**src/rtl/conv32bto2b_stream_sched.sv**
```systemverilog
// ============================================================================
// conv32bto2b_stream_sched : packet gate, truncator and CtrlPort registers
// Rev 1.0
// ============================================================================
`default_nettype none

module conv32bto2b_stream_sched #(
  parameter int          CHDR_W    = 64,
  parameter logic [19:0] BASE_ADDR = 20'h0,
  parameter int          MAX_W     = 16
) (
  input  logic              axis_data_clk,
  input  logic              axis_data_rst_n,
  input  logic              s_ctrlport_req_wr,
  input  logic              s_ctrlport_req_rd,
  input  logic [19:0]       s_ctrlport_req_addr,
  input  logic [31:0]       s_ctrlport_req_data,
  output logic              s_ctrlport_resp_ack,
  output logic [31:0]       s_ctrlport_resp_data,
  input  logic [CHDR_W-1:0] s_ctx_tdata,
  input  logic [3:0]        s_ctx_tuser,
  input  logic              s_ctx_tlast,
  input  logic              s_ctx_tvalid,
  output logic              s_ctx_tready,
  output logic [CHDR_W-1:0] m_ctx_tdata,
  output logic [3:0]        m_ctx_tuser,
  output logic              m_ctx_tlast,
  output logic              m_ctx_tvalid,
  input  logic              m_ctx_tready,
  input  logic [31:0]       s_pyld_tdata,
  input  logic              s_pyld_tlast,
  input  logic              s_pyld_tvalid,
  output logic              s_pyld_tready,
  output logic [31:0]       m_pyld_tdata,
  output logic              m_pyld_tlast,
  output logic              m_pyld_tvalid,
  input  logic              m_pyld_tready
);

  typedef enum logic [2:0] {
    ST_IDLE  = 3'd0,
    ST_CTX   = 3'd1,
    ST_PYLD  = 3'd2,
    ST_TRUNC = 3'd3,
    ST_DROP  = 3'd4
  } state_t;

  state_t           state;
  logic             enable;
  logic             drop_mode;
  logic [MAX_W-1:0] max_words;
  logic [MAX_W-1:0] max_lat;
  logic [MAX_W-1:0] word_cnt;
  logic [31:0]      pkt_cnt;
  logic [31:0]      drop_cnt;
  logic             trunc_err;
  logic             drop_ctx_done;
  logic             drop_pyld_done;

  logic ctx_pass, pyld_pass, force_last;
  logic ctx_hs, pyld_hs, pkt_done, trunc_set, ctx_fin, pyld_fin, drop_done;

  assign ctx_pass   = (state == ST_CTX);
  assign pyld_pass  = (state == ST_PYLD);
  // Length limit is the value latched when the packet was admitted.
  assign force_last = pyld_pass && (max_lat != '0) && (word_cnt == max_lat - MAX_W'(1));

  assign s_ctx_tready  = (ctx_pass & m_ctx_tready) | ((state == ST_DROP) & ~drop_ctx_done);
  assign s_pyld_tready = (pyld_pass & m_pyld_tready) | (state == ST_TRUNC) |
                         ((state == ST_DROP) & ~drop_pyld_done);

  assign m_ctx_tvalid  = ctx_pass & s_ctx_tvalid;
  assign m_ctx_tdata   = ctx_pass ? s_ctx_tdata : '0;
  assign m_ctx_tuser   = ctx_pass ? s_ctx_tuser : '0;
  assign m_ctx_tlast   = ctx_pass & s_ctx_tlast;
  assign m_pyld_tvalid = pyld_pass & s_pyld_tvalid;
  assign m_pyld_tdata  = pyld_pass ? s_pyld_tdata : '0;
  assign m_pyld_tlast  = pyld_pass & (s_pyld_tlast | force_last);

  assign ctx_hs    = s_ctx_tvalid & s_ctx_tready;
  assign pyld_hs   = s_pyld_tvalid & s_pyld_tready;
  assign pkt_done  = pyld_pass & pyld_hs & (s_pyld_tlast | force_last);
  assign trunc_set = pyld_pass & pyld_hs & force_last & ~s_pyld_tlast;
  assign ctx_fin   = drop_ctx_done | (ctx_hs & s_ctx_tlast);
  assign pyld_fin  = drop_pyld_done | (pyld_hs & s_pyld_tlast);
  assign drop_done = (state == ST_DROP) & ctx_fin & pyld_fin;

  // Register decode
  logic [19:0] off;
  logic        wr_ctrl, wr_max, wr_status, cnt_clr;
  logic [31:0] rd_mux;
  logic        unused_data;

  assign off         = s_ctrlport_req_addr - BASE_ADDR;
  assign wr_ctrl     = s_ctrlport_req_wr && (off == 20'h00);
  assign wr_max      = s_ctrlport_req_wr && (off == 20'h04);
  assign wr_status   = s_ctrlport_req_wr && (off == 20'h10);
  assign cnt_clr     = wr_ctrl && s_ctrlport_req_data[2];
  assign unused_data = &{1'b0, s_ctrlport_req_data};

  always_comb begin
    rd_mux = '0;
    case (off)
      20'h00:  rd_mux = {30'd0, drop_mode, enable};
      20'h04:  rd_mux = 32'(max_words);
      20'h08:  rd_mux = pkt_cnt;
      20'h0C:  rd_mux = drop_cnt;
      20'h10:  rd_mux = {28'd0, state, trunc_err};
      default: rd_mux = '0;
    endcase
  end

  always_ff @(posedge axis_data_clk or negedge axis_data_rst_n) begin
    if (!axis_data_rst_n) begin
      s_ctrlport_resp_ack  <= 1'b0;
      s_ctrlport_resp_data <= '0;
      enable               <= 1'b0;
      drop_mode            <= 1'b0;
      max_words            <= '0;
      pkt_cnt              <= '0;
      drop_cnt             <= '0;
      trunc_err            <= 1'b0;
    end else begin
      s_ctrlport_resp_ack  <= s_ctrlport_req_wr | s_ctrlport_req_rd;
      s_ctrlport_resp_data <= (s_ctrlport_req_rd && !s_ctrlport_req_wr) ? rd_mux : '0;
      if (wr_ctrl) begin
        enable    <= s_ctrlport_req_data[0];
        drop_mode <= s_ctrlport_req_data[1];
      end
      if (wr_max) max_words <= s_ctrlport_req_data[MAX_W-1:0];
      if (cnt_clr)       pkt_cnt <= '0;
      else if (pkt_done) pkt_cnt <= pkt_cnt + 32'd1;
      if (cnt_clr)        drop_cnt <= '0;
      else if (drop_done) drop_cnt <= drop_cnt + 32'd1;
      if (trunc_set)                             trunc_err <= 1'b1;
      else if (wr_status && s_ctrlport_req_data[0]) trunc_err <= 1'b0;
    end
  end

  always_ff @(posedge axis_data_clk or negedge axis_data_rst_n) begin
    if (!axis_data_rst_n) begin
      state          <= ST_IDLE;
      max_lat        <= '0;
      word_cnt       <= '0;
      drop_ctx_done  <= 1'b0;
      drop_pyld_done <= 1'b0;
    end else begin
      case (state)
        ST_IDLE: begin
          drop_ctx_done  <= 1'b0;
          drop_pyld_done <= 1'b0;
          if (s_ctx_tvalid && enable) begin
            state   <= ST_CTX;
            max_lat <= max_words;
          end else if (s_ctx_tvalid && drop_mode) begin
            state <= ST_DROP;
          end
        end
        ST_CTX: begin
          if (ctx_hs && s_ctx_tlast) begin
            state    <= ST_PYLD;
            word_cnt <= '0;
          end
        end
        ST_PYLD: begin
          if (pyld_hs) begin
            word_cnt <= word_cnt + MAX_W'(1);
            if (s_pyld_tlast)    state <= ST_IDLE;
            else if (force_last) state <= ST_TRUNC;
          end
        end
        ST_TRUNC: begin
          if (pyld_hs && s_pyld_tlast) state <= ST_IDLE;
        end
        ST_DROP: begin
          // Each stream stops being accepted once its own tlast has gone by.
          if (ctx_hs && s_ctx_tlast)   drop_ctx_done  <= 1'b1;
          if (pyld_hs && s_pyld_tlast) drop_pyld_done <= 1'b1;
          if (drop_done)               state          <= ST_IDLE;
        end
        default: state <= ST_IDLE;
      endcase
    end
  end

endmodule

`default_nettype wire
```
**config.mk**
```make
export PLATFORM = ihp-sg13g2
export DESIGN_NAME = conv32bto2b_stream_sched
export DESIGN_NICKNAME = d
export VERILOG_FILES = /design/src/rtl/conv32bto2b_stream_sched.sv
export SDC_FILE = /design/constraint.sdc
export NUM_CORES = 1
export LEC_CHECK = 0
export BUFFER_PORTS_ARGS = -buffer_cell sg13g2_buf_1
export CORE_ASPECT_RATIO = 1.1
export CORE_MARGIN = 25
export CORE_UTILIZATION = 48
export DETAILED_ROUTE_END_ITERATION = 10
export HOLD_SLACK_MARGIN = 0.15
export PLACE_DENSITY = 0.79
export SETUP_SLACK_MARGIN = 0.05
export SYNTH_ARGS = -nofsm -noshare
export SYNTH_HDL_FRONTEND = slang
export SYNTH_SLANG_ARGS = --single-unit
```
**constraint.sdc**
```tcl
create_clock -name axis_data_clk -period 1.8 [get_ports axis_data_clk]
set_input_delay 0.09 -clock axis_data_clk [delete_from_list [all_inputs] [get_ports axis_data_clk]]
set_output_delay 0.09 -clock axis_data_clk [all_outputs]
set_load 0.05 [all_outputs]
```
==> results of run 1 <==
-- cells in the final DEF, fill, tap and decap left out, types with 3 or more instances in the layout --
cell type	netlist	routed
and4_1	8	8
nor2b_1	19	17
and3_1	15	15
or2_1	7	7
nand2_1	48	46
nand3b_1	10	10
buf_1	48	317
nand2_2	1	3
and2_1	123	123
or3_1	6	6
mux2_1	62	61
o21ai_1	41	41
nand4_1	33	33
or4_1	5	5
a21oi_1	35	32
nor4_2	4	5
a21o_1	6	4
nor4_1	8	7
a21oi_2	1	4
nand3_1	29	29
nor2_1	111	109
inv_1	42	49
a22oi_1	40	40
xnor2_1	33	33
xor2_1	22	22
nor2_2	2	4
dlygate4sd3_1	0	33
buf_2	22	49
buf_8	5	82
nor3_1	14	12
nand2b_1	8	8
nor3_2	2	4
dfrbpq_1	153	147
buf_4	6	14
buf_16	0	18
dfrbpq_2	0	6
-- sequential cells by signal (all words and copies together), names as in the netlist --
name and flops:
s_ctrlport_resp_data 32, drop_cnt 32, s_ctrlport_resp_ack 1, drop_pyld_done 1
max_lat 16, word_cnt 16, drop_mode 1, pkt_cnt 32
trunc_err 1, enable 1, drop_ctx_done 1, max_words 16
state 3
-- report_power, final --
part	switching [mW]	internal [mW]
Sequential	0.0989	4.78
Combinational	1.96	1.18
Clock	1.19	2.64
-- worst register-to-register path, stage by stage, from the launching register on --
cell	delay, ps
dfrbpq_2	190
or4_1	250
nor3_2	140
mux2_1	200
a221oi_1	120
nand4_1	160
buf_1	110
buf_1	70
o21ai_1	190
buf_8	140
nand4_1	130
mux2_1	160
-- per-stage QoR --
stage | instances | hold slack (ps)
detailed placement | 1302 | 277.3
finish | 1410 | 177.5
global placement | 1302 | 276.2
CTS | 1398 | 152.7
global route | 1410 | 201.6
floorplan | 971 | 187.0
-- worst paths after layout --
path	from	slack [ps]	to	cells past startpoint
worst max-delay path	max_lat[2]$_DFFE_PN0P_	-190	pkt_cnt[29]$_DFFE_PN0P_	11
worst min-delay path	s_ctrlport_req_addr[3]	180	s_ctrlport_resp_data[0]$_DFF_PN0_	4
worst max register to register	max_lat[2]$_DFFE_PN0P_	-190	pkt_cnt[29]$_DFFE_PN0P_	11
worst min register to register	trunc_err$_DFFE_PN0P_	320	trunc_err$_DFFE_PN0P_	2
max in group asynchronous	axis_data_rst_n	730	s_ctrlport_resp_data[0]$_DFF_PN0_	5
min in group asynchronous	axis_data_rst_n	390	s_ctrlport_resp_data[17]$_DFF_PN0_	2
-- logic make-up after synthesis --
kind of cell / synth area share [%]
buf+inv: 6.216
simple gates: 26.36
xor+xnor: 5.056
mux: 7.124
compound gates: 7.781
flops: 47.47
-- timing repair --
item,in CTS,in global routing
pin swaps,41,19
resized for setup,70,27
setup buffers,7,13
endpoints found under the setup margin,110,138
hold buffers,33,0
endpoints found under the hold margin,32,0
-- per-layer routing --
layer / vias to the layer above / global-route usage [%] / wire (um)
Metal5: - / 0.3560 / 395
Metal4: 22 / 1.068 / 2997
Metal3: 357 / 15.34 / 18340
Metal2: 4102 / 27.10 / 23360
Metal1: 4278 / - / -
-- layout make-up --
cell class,count,area [sq um],share of cell area (%)
multi-input combinational,695,7385,34.51
sequential,153,7506,35.08
timing repair buffer,464,4734,22.13
clock buffer,49,1504,7.030
clock inverter,7,38.10,0.1781
inverter,42,228.6,1.069
==> results.ini, run 1 <==
[run_status]
status = finished with violations
violations = max-fanout violations, negative setup slack

[logic_synthesis]
synthCells = 971
yosysSeqAreaShare_pct = 47.47
ys_ff_latch = 153
synth_top_area_share_pct = 47.47
yosys_warnings = 1
ys_types = 35
synth_area_per_cell_sq_um = 16.26
yosys-top-cells-count = dfrbpq_1 (153), and2_1 (123), nor2_1 (111)
synthesis.nets = 1133
synth_area_leaders = dfrbpq_1 (47%), mux2_1 (7.1%), and2_1 (7.1%)
yosysTopAreaCell = dfrbpq_1
synth-main-ff-cell = dfrbpq_1
yosysMostFrequentCell = dfrbpq_1
syn_area_sq_mm = 0.01579

[placement]
dp_hpwl_mm = 34.96
dp_slack_ps = -96.58
place_area_sq_mm = 0.01876
port_buffers = 284
gp_congestion = 0.7320

[global_routing]
gr-total-overflow = 0
antenna_found_initial = 0
grt_start_max_net_pins = 17
first_global_vias = 8197
grt_first_pass_wirelength_mm = 63.88
grt_use_total_pct = 10.66

[clocking]
tritoncts = done
cts.sinks = 153
cts.clk_slew.worst_paths_ps = 30
cts_max_level = 5
numCtsBuffers = 49
insertion_delay_ps = 370
root_buffer = buf_8
clockBufferDepth = 3

[critical_path]
start_kind = flip-flop
critPathBufInv = 3
required_ps = 2050
worstSetupPathType = reg2reg
crit_arrival_ps = 2240
crit_fanout = 8
critPathCaptureType = flip-flop
crit_chain = or4_1 -> nor3_2 -> mux2_1 -> a221oi_1 -> nand4_1 -> buf_1 -> buf_1 -> o21ai_1 -> buf_8 -> nand4_1 -> mux2_1
cp_top_family = simple AND/OR/NAND/NOR gates
critPathSlowestCell = or4_1
max_stage_delay_ps = 250

[floorplanning]
die_w_um = 222.9
dieArea_sq_mm = 0.05356
num_rows = 49
die_height_um = 240.2
ios = 301
core_area_sq_mm = 0.03192
start_util_pct = 49.48
nWellTaps = 0

[detailed_routing]
vias_per_cell = 6.212
wl_per_cell_um = 31.98
drc = 0
vias = 8759
drt_wl_total_mm = 45.09
drt_pre_antenna_iters = 5
final_antenna_net_count = 0
first_iter_violations = 635

[timing]
fmax_mhz = 502.9
finalHoldViolations = 0
fanout_violations = 1
fin_ws_ps = -188.6
rsz0062_at_grt = true
period_needed_ps = 1989
fin_crit_sh_pct = 110.5
fin_setup_tns_ps = -1432
setup_viol = 19
relSlewSlack_pct = 82.79
maxSlewViolCount = 0
max_slew.worst_pin.slew_ps = 431.4
skew_ps = 10.96

[final_layout]
final_core_util_pct = 67.03
nNetsFinal = 1567
final_area_sq_mm = 0.02140
antenna_cells = 0
drive_gt1_share_pct = 13.83
area_delta_synth_final_pct = 35.48
fill_cells = 1464

[power]
powerDensity_mw_per_mm2 = 554.2
power.leakage_nw = 843.4
vdd_drop_max_mv = 7.261
total_power_mw = 11.86

[min_path]
hold_path.class = in2reg

[flow_run]
maxCapViolCount = 0

(Power assumes the default switching activity.)
==> run 2, diff against run 1 <==
CELL_PAD_IN_SITES_DETAIL_PLACEMENT = 0   (was default)
CELL_PAD_IN_SITES_GLOBAL_PLACEMENT = 1   (was default)
CORE_ASPECT_RATIO = 2   (was 1.1)
CORE_UTILIZATION = 37   (was 48)
PLACE_DENSITY = default   (was 0.79)
PLACE_DENSITY_LB_ADDON = 0.1   (was default)
==> run 2 against run 1 <==
Effect of this change:
- the run still ends with max-fanout violations, negative setup slack unresolved
- critical endpoint is now m_pyld_tlast
- die area increased by 25%
- cell count increased by 1.4%
- non-clock buffer count increased by 20
- largest cell class unchanged
- fmax increased by 8.3%
==> results.ini, run 2 (synthesized netlist as in run 1, its figures left out) <==
[run_status]
status = finished with violations
violations = max-fanout violations, negative setup slack

[final_layout]
final_cells = 1430  ; +1.4%
fill_cells = 2421  ; +65%
seq_area_sq_mm = 0.007501  ; about the same
nNetsFinal = 1587  ; +1.3%
drive_gt1_share_pct = 12.24  ; -1.6 points
antenna_cells = 0  ; unchanged
area_delta_synth_final_pct = 37.27
top_regs = drop_cnt (32), pkt_cnt (32), s_ctrlport_resp_data (32)
multi_input_area_sq_mm = 0.007392  ; about the same
layout_commonest_cell = buf_1
final_cell_mix = buf_1 (368), dfrbpq_1 (150), and2_1 (123)

[floorplanning]
nWellTaps = 0  ; unchanged
core_area_sq_mm = 0.04178  ; +31%
die_height_um = 342.2  ; +42%
ios = 301  ; unchanged
dieArea_sq_mm = 0.06709  ; +25%
start_util_pct = 37.80  ; -12 points
num_rows = 76  ; +55%
die_w_um = 196.1  ; -12%

[detailed_routing]
vias_per_cell = 5.771  ; -7.1%
dr_wl_metal4_mm = 1.118  ; -63%
wl_per_cell_um = 30.91  ; -3.3%
final_antenna_net_count = 0  ; unchanged
drt_wl_total_mm = 44.20  ; -2.0%
vias = 8253  ; -5.8%
drt_pre_antenna_iters = 4  ; -1
dr_wl_metal3_mm = 19.13  ; +4.3%
first_iter_violations = 447  ; -30%
metal2_length_mm = 23.94  ; +2.5%
drc = 0  ; unchanged

[power]
power.leakage_nw = 1400  ; +66%
powerDensity_mw_per_mm2 = 601.7  ; +8.6%
vdd_drop_max_mv = 5.946  ; -18%
total_power_mw = 13.04  ; +10%

[global_routing]
antenna_found_initial = 0  ; unchanged
grt_use_total_pct = 8.731  ; -1.9 points
grt_first_pass_wirelength_mm = 65.05  ; +1.8%
gr-total-overflow = 0  ; unchanged
first_global_vias = 8226  ; +0.35%
grt_start_max_net_pins = 17  ; unchanged

[critical_path]
required_ps = 1710  ; -340 ps
start_kind = flip-flop
crit_chain = nor4_2 -> buf_8 -> nand4_1 -> mux2_1 -> a21o_1 -> buf_1 -> nor2_1 -> buf_2 -> nor2_2 -> nor2b_2 -> buf_8
worstSetupPathType = reg2out
critPathCaptureType = primary output
critPathSlowestCell = mux2_1
max_stage_delay_ps = 190  ; -60 ps
crit_fanout = 5  ; -3
crit_arrival_ps = 1750  ; -490 ps
cp_common_cell = buf_8

[clocking]
numCtsBuffers = 49  ; unchanged
cts.clk_slew.worst_paths_ps = 20  ; about the same
root_buffer = buf_16
tritoncts = done
insertion_delay_ps = 290  ; -80 ps
cts.sinks = 153  ; unchanged
clockBufferDepth = 3  ; unchanged
cts_max_level = 5  ; unchanged

[timing]
maxSlewViolCount = 0  ; unchanged
relSlewSlack_pct = 85.45  ; +2.7 points
rsz0062_at_grt = true
max_slew.worst_pin.slew_ps = 364.7  ; -66.71 ps
fmax_mhz = 544.8  ; +8.3%
period_needed_ps = 1836  ; -153.1 ps
finalHoldViolations = 0  ; unchanged
fin_ws_ps = -35.50  ; +153.1 ps
skew_ps = 7.490  ; -3.474 ps
fanout_violations = 1  ; unchanged
fin_setup_tns_ps = -95.15  ; +1336 ps
setup_viol = 5  ; -14
hold-worst-slack_ps = 209.5  ; +32.04 ps
fin_crit_sh_pct = 102.0  ; -8.5 points

[min_path]
hold_path.class = in2reg

[placement]
port_buffers = 284  ; unchanged
gp_congestion = 0.6903  ; -5.7%
dp_cells = 1341  ; +3.0%
dp_hpwl_mm = 36.58  ; +4.6%

[flow_run]
maxCapViolCount = 0  ; unchanged

==> run 2: cell count changes in the layout (fill, tap and decap cells not counted), moves of 3 or more <==
cell / delta
buf_2: +19
buf_8: -62
buf_4: -10
dfrbpq_1: +3
buf_16: +34
buf_1: +51
dlygate4sd3_1: -12
dfrbpq_2: -3
==> run 2: path summary, 6_finish.rpt <==
kind / startpoint / to / slack [ps] / depth (start not counted)
max in group asynchronous: axis_data_rst_n / drop_cnt[9]$_DFFE_PN0P_ / 1020 / 3
max: max_lat[1]$_DFFE_PN0P_ / m_pyld_tlast / -40 / 11
max reg2reg: max_lat[2]$_DFFE_PN0P_ / pkt_cnt[25]$_DFFE_PN0P_ / -20 / 11
min in group asynchronous: axis_data_rst_n / pkt_cnt[8]$_DFFE_PN0P_ / 240 / 1
min reg2reg: drop_pyld_done$_DFFE_PN0P_ / drop_pyld_done$_DFFE_PN0P_ / 330 / 2
min: s_ctrlport_req_addr[4] / drop_mode$_DFFE_PN0P_ / 210 / 4
==> run 2: critical path: cells and delay by family, from the launching register on <==
family                 cells  cell delay (ps)
muxes                      1              190
and+or+nand+nor            5              480
buffers and inverters      4              420
AOI/OAI and AO/OA          1              180
DFF                        1              180
==> run 2: timing repair <==
item	CTS	global route
pin swaps	44	15
hold buffers	21	0
endpoints found under the hold margin	23	0
setup endpoints to repair	113	116
resized for setup	61	22
setup buffers	5	7
==> run 2: layout make-up <==
| class | count | area share (%) |
|---|---|---|
| clock buffers | 49 | 10.25 |
| inverters | 42 | 1.055 |
| flip-flops and latches | 153 | 34.60 |
| multi-input cells | 695 | 34.10 |
| clock inverters | 7 | 0.1758 |
| repair buffers | 484 | 19.82 |
==> run 2: report_power, final <==
part	switching [mW]	total, mW	internal, mW
clock network	1.41	5.36	3.95
logic	1.91	2.83	0.928
registers	0.0719	4.85	4.78
==> run 2: through the flow <==
| step | cell area (sq um) | utilization [%] | setup slack, ps |
|---|---|---|---|
| floorplan | 15800 | - | 111.2 |
| global placement | 18660 | 44.67 | -75.38 |
| detailed placement | 18660 | 44.67 | -97.37 |
| CTS | 21560 | 51.59 | -99.39 |
| global route | 21680 | 51.88 | -200.8 |
| finish | 21680 | 51.88 | -35.50 |
==> run 2: metal layers <==
metal | vias to the layer above | part of all wire [%] | global-route usage (%)
Metal1 | 4323 | - | -
Metal2 | 3792 | 54 | 23.14
Metal3 | 136 | 43 | 12.90
Metal4 | 2 | 2.5 | 0
Metal5 | - | 0.027 | 0
==> run 3, diff against run 2 <==
PLACE_DENSITY = 0.75   (was default)
PLACE_DENSITY_LB_ADDON = default   (was 0.1)
==> run 3 against run 2 <==
Effect of this change:
- the flow still finishes with violations (max-fanout violations, negative setup slack)
- power is 0.20% lower
- via count is 1.6% higher
- first-iteration DRC count is 36% higher
- global-route usage is 0.10 points lower
- count of clock-buffer cells in the layout stayed put
- die area stayed put
- critical path depth is 2 higher
- sequential share of layout area is 0.12 points lower
==> results.ini, run 3 (synthesized netlist as in run 1, its figures left out) <==
[run_status]
status = finished with violations
violations = max-fanout violations, negative setup slack

[global_routing]
grt_start_max_net_pins = 17  ; unchanged
grt_use_total_pct = 8.627  ; -0.10 points
first_global_vias = 8244  ; +0.22%
gr-total-overflow = 0  ; unchanged
grt_first_pass_wirelength_mm = 63.98  ; -1.6%
antenna_found_initial = 0  ; unchanged

[clocking]
cts.clk_slew.worst_paths_ps = 20  ; about the same
tritoncts = done
insertion_delay_ps = 290  ; about the same
cts.sinks = 153  ; unchanged
cts_max_level = 5  ; unchanged
root_buffer = buf_16
clockBufferDepth = 3  ; unchanged
numCtsBuffers = 49  ; unchanged

[timing]
max_slew.worst_pin.slew_ps = 306.0  ; -58.71 ps
fanout_violations = 1  ; unchanged
fin_crit_sh_pct = 105.9  ; +3.9 points
fmax_mhz = 524.7  ; -3.7%
period_needed_ps = 1906  ; +70.45 ps
maxSlewViolCount = 0  ; unchanged
finalHoldViolations = 0  ; unchanged
rsz0062_at_grt = true
setup_viol = 21  ; +16
fin_ws_ps = -106.0  ; -70.45 ps
skew_ps = 9.799  ; +2.310 ps
relSlewSlack_pct = 87.80  ; +2.3 points

[final_layout]
final_cells = 1424  ; -0.42%
drive_gt1_share_pct = 12.57  ; +0.33 points
final_cell_mix = buf_1 (351), dfrbpq_1 (150), and2_1 (123)
nNetsFinal = 1581  ; -0.38%
area_delta_synth_final_pct = 37.76
antenna_cells = 0  ; unchanged
final_core_util_pct = 52.07  ; +0.19 points
fill_cells = 2364  ; -2.4%
final_area_sq_mm = 0.02176  ; +0.36%
layout_commonest_cell = buf_1
top_regs = drop_cnt (32), pkt_cnt (32), s_ctrlport_resp_data (32)

[detailed_routing]
vias_per_cell = 5.891  ; +2.1%
drc = 0  ; unchanged
dr_wl_metal3_mm = 17.20  ; -10%
vias = 8389  ; +1.6%
metal2_length_mm = 24.66  ; +3.0%
dr_wl_metal4_mm = 1.747  ; +56%
wl_per_cell_um = 30.65  ; -0.84%
drt_pre_antenna_iters = 5  ; +1
first_iter_violations = 607  ; +36%
drt_wl_total_mm = 43.65  ; -1.3%
final_antenna_net_count = 0  ; unchanged

[critical_path]
required_ps = 1710  ; about the same
critPathCaptureType = primary output
crit_arrival_ps = 1820  ; +70 ps
start_kind = flip-flop
crit_fanout = 3  ; -2
rr_worst_depth = 12  ; +1
worstSetupPathType = reg2out

[floorplanning]
ios = 301  ; unchanged
die_w_um = 196.1  ; unchanged
core_area_sq_mm = 0.04178  ; unchanged
num_rows = 76  ; unchanged
nWellTaps = 0  ; unchanged
dieArea_sq_mm = 0.06709  ; unchanged
start_util_pct = 37.80  ; unchanged
die_height_um = 342.2  ; unchanged

[placement]
port_buffers = 284  ; unchanged
gp_congestion = 0.6864  ; -0.56%
place_area_sq_mm = 0.01856  ; -0.58%
dp_hpwl_mm = 35.87  ; -2.0%
dp_cells = 1328  ; -0.97%

[power]
powerDensity_mw_per_mm2 = 598.3  ; -0.56%
power.leakage_nw = 1410  ; +0.70%
vdd_drop_max_mv = 10.12  ; +70%

[flow_run]
maxCapViolCount = 0  ; unchanged

[min_path]
hold_path.class = in2reg
hold_path_depth = 5  ; +1

run 3: changes by cell type in the layout (fill, tap and decap cells not counted):
cell | before | now
buf_1 | 368 | 351
a21o_1 | 4 | 5
dlygate4sd3_1 | 21 | 26
buf_4 | 4 | 5
nor4_2 | 5 | 4
nor4_1 | 7 | 8
a21o_2 | 2 | 1
buf_8 | 20 | 25
run 3: area by class of cell:
cell class / count / area, sq um / share of cell area, %
flip-flops and latches: 153 / 7501 / 34.48
multi-input cells: 695 / 7379 / 33.92
repair buffers: 478 / 4387 / 20.17
clock buffers: 49 / 2223 / 10.22
clock inverters: 7 / 38.10 / 0.1751
inverters: 42 / 228.6 / 1.051
run 3: stage by stage:
stage	setup TNS (ps)	hold WS (ps)	setup WS, ps	power, mW
floorplan	0	187.0	111.2	6.712
global placement	-841.1	281.2	-127.0	7.513
detailed placement	-1277	283.5	-156.5	7.528
CTS	-1371	174.0	-153.9	13.03
global route	-4615	193.6	-256.2	13.41
finish	-898.0	205.5	-106.0	13.02
run 3: per-layer routing:
metal	vias to the layer above	part of all wire (%)	global-route usage [%]
Metal2	3854	57	23.78
Metal4	6	4.0	0.3737
Metal5	-	0.082	0
Metal1	4309	-	-
Metal3	220	39	11.74
run 3: where the power goes:
| part | internal (mW) | switching [mW] | total (mW) |
|---|---|---|---|
| clock | 3.95 | 1.38 | 5.33 |
| sequential | 4.78 | 0.0870 | 4.87 |
| combinational | 0.920 | 1.89 | 2.81 |
| total | 9.65 | 3.37 | 13.0 |
run 3: critical path, cell delays in order (launching register included):
cell	delay [ps]
dfrbpq_2	180
or4_1	270
nor3_2	140
buf_1	100
buf_1	80
nor2_1	40
a22oi_1	110
nand4_1	160
buf_1	110
nor2_2	60
buf_1	80
nor2_2	40
nor2b_2	60
buf_8	100
run 3: path summary, 6_finish.rpt:
path                                        start                                end  slack [ps]
max in group asynchronous         axis_data_rst_n           drop_cnt[25]$_DFFE_PN0P_        1070
min in group asynchronous         axis_data_rst_n           max_words[1]$_DFFE_PN0P_         280
min reg2reg                 trunc_err$_DFFE_PN0P_              trunc_err$_DFFE_PN0P_         330
min                        s_ctrlport_req_addr[2]  s_ctrlport_resp_data[1]$_DFF_PN0_         210
max reg2reg                max_lat[0]$_DFFE_PN0P_            pkt_cnt[29]$_DFFE_PN0P_        -100
max                        max_lat[0]$_DFFE_PN0P_                       m_pyld_tlast        -110
run 3: what timing repair did:
| item | in CTS | in global routing |
|---|---|---|
| setup endpoints to repair | 109 | 139 |
| setup buffers | 9 | 6 |
| gates resized for setup | 81 | 18 |
| pin swaps | 45 | 16 |
| hold buffers | 26 | 0 |
| hold endpoints to repair | 25 | 0 |
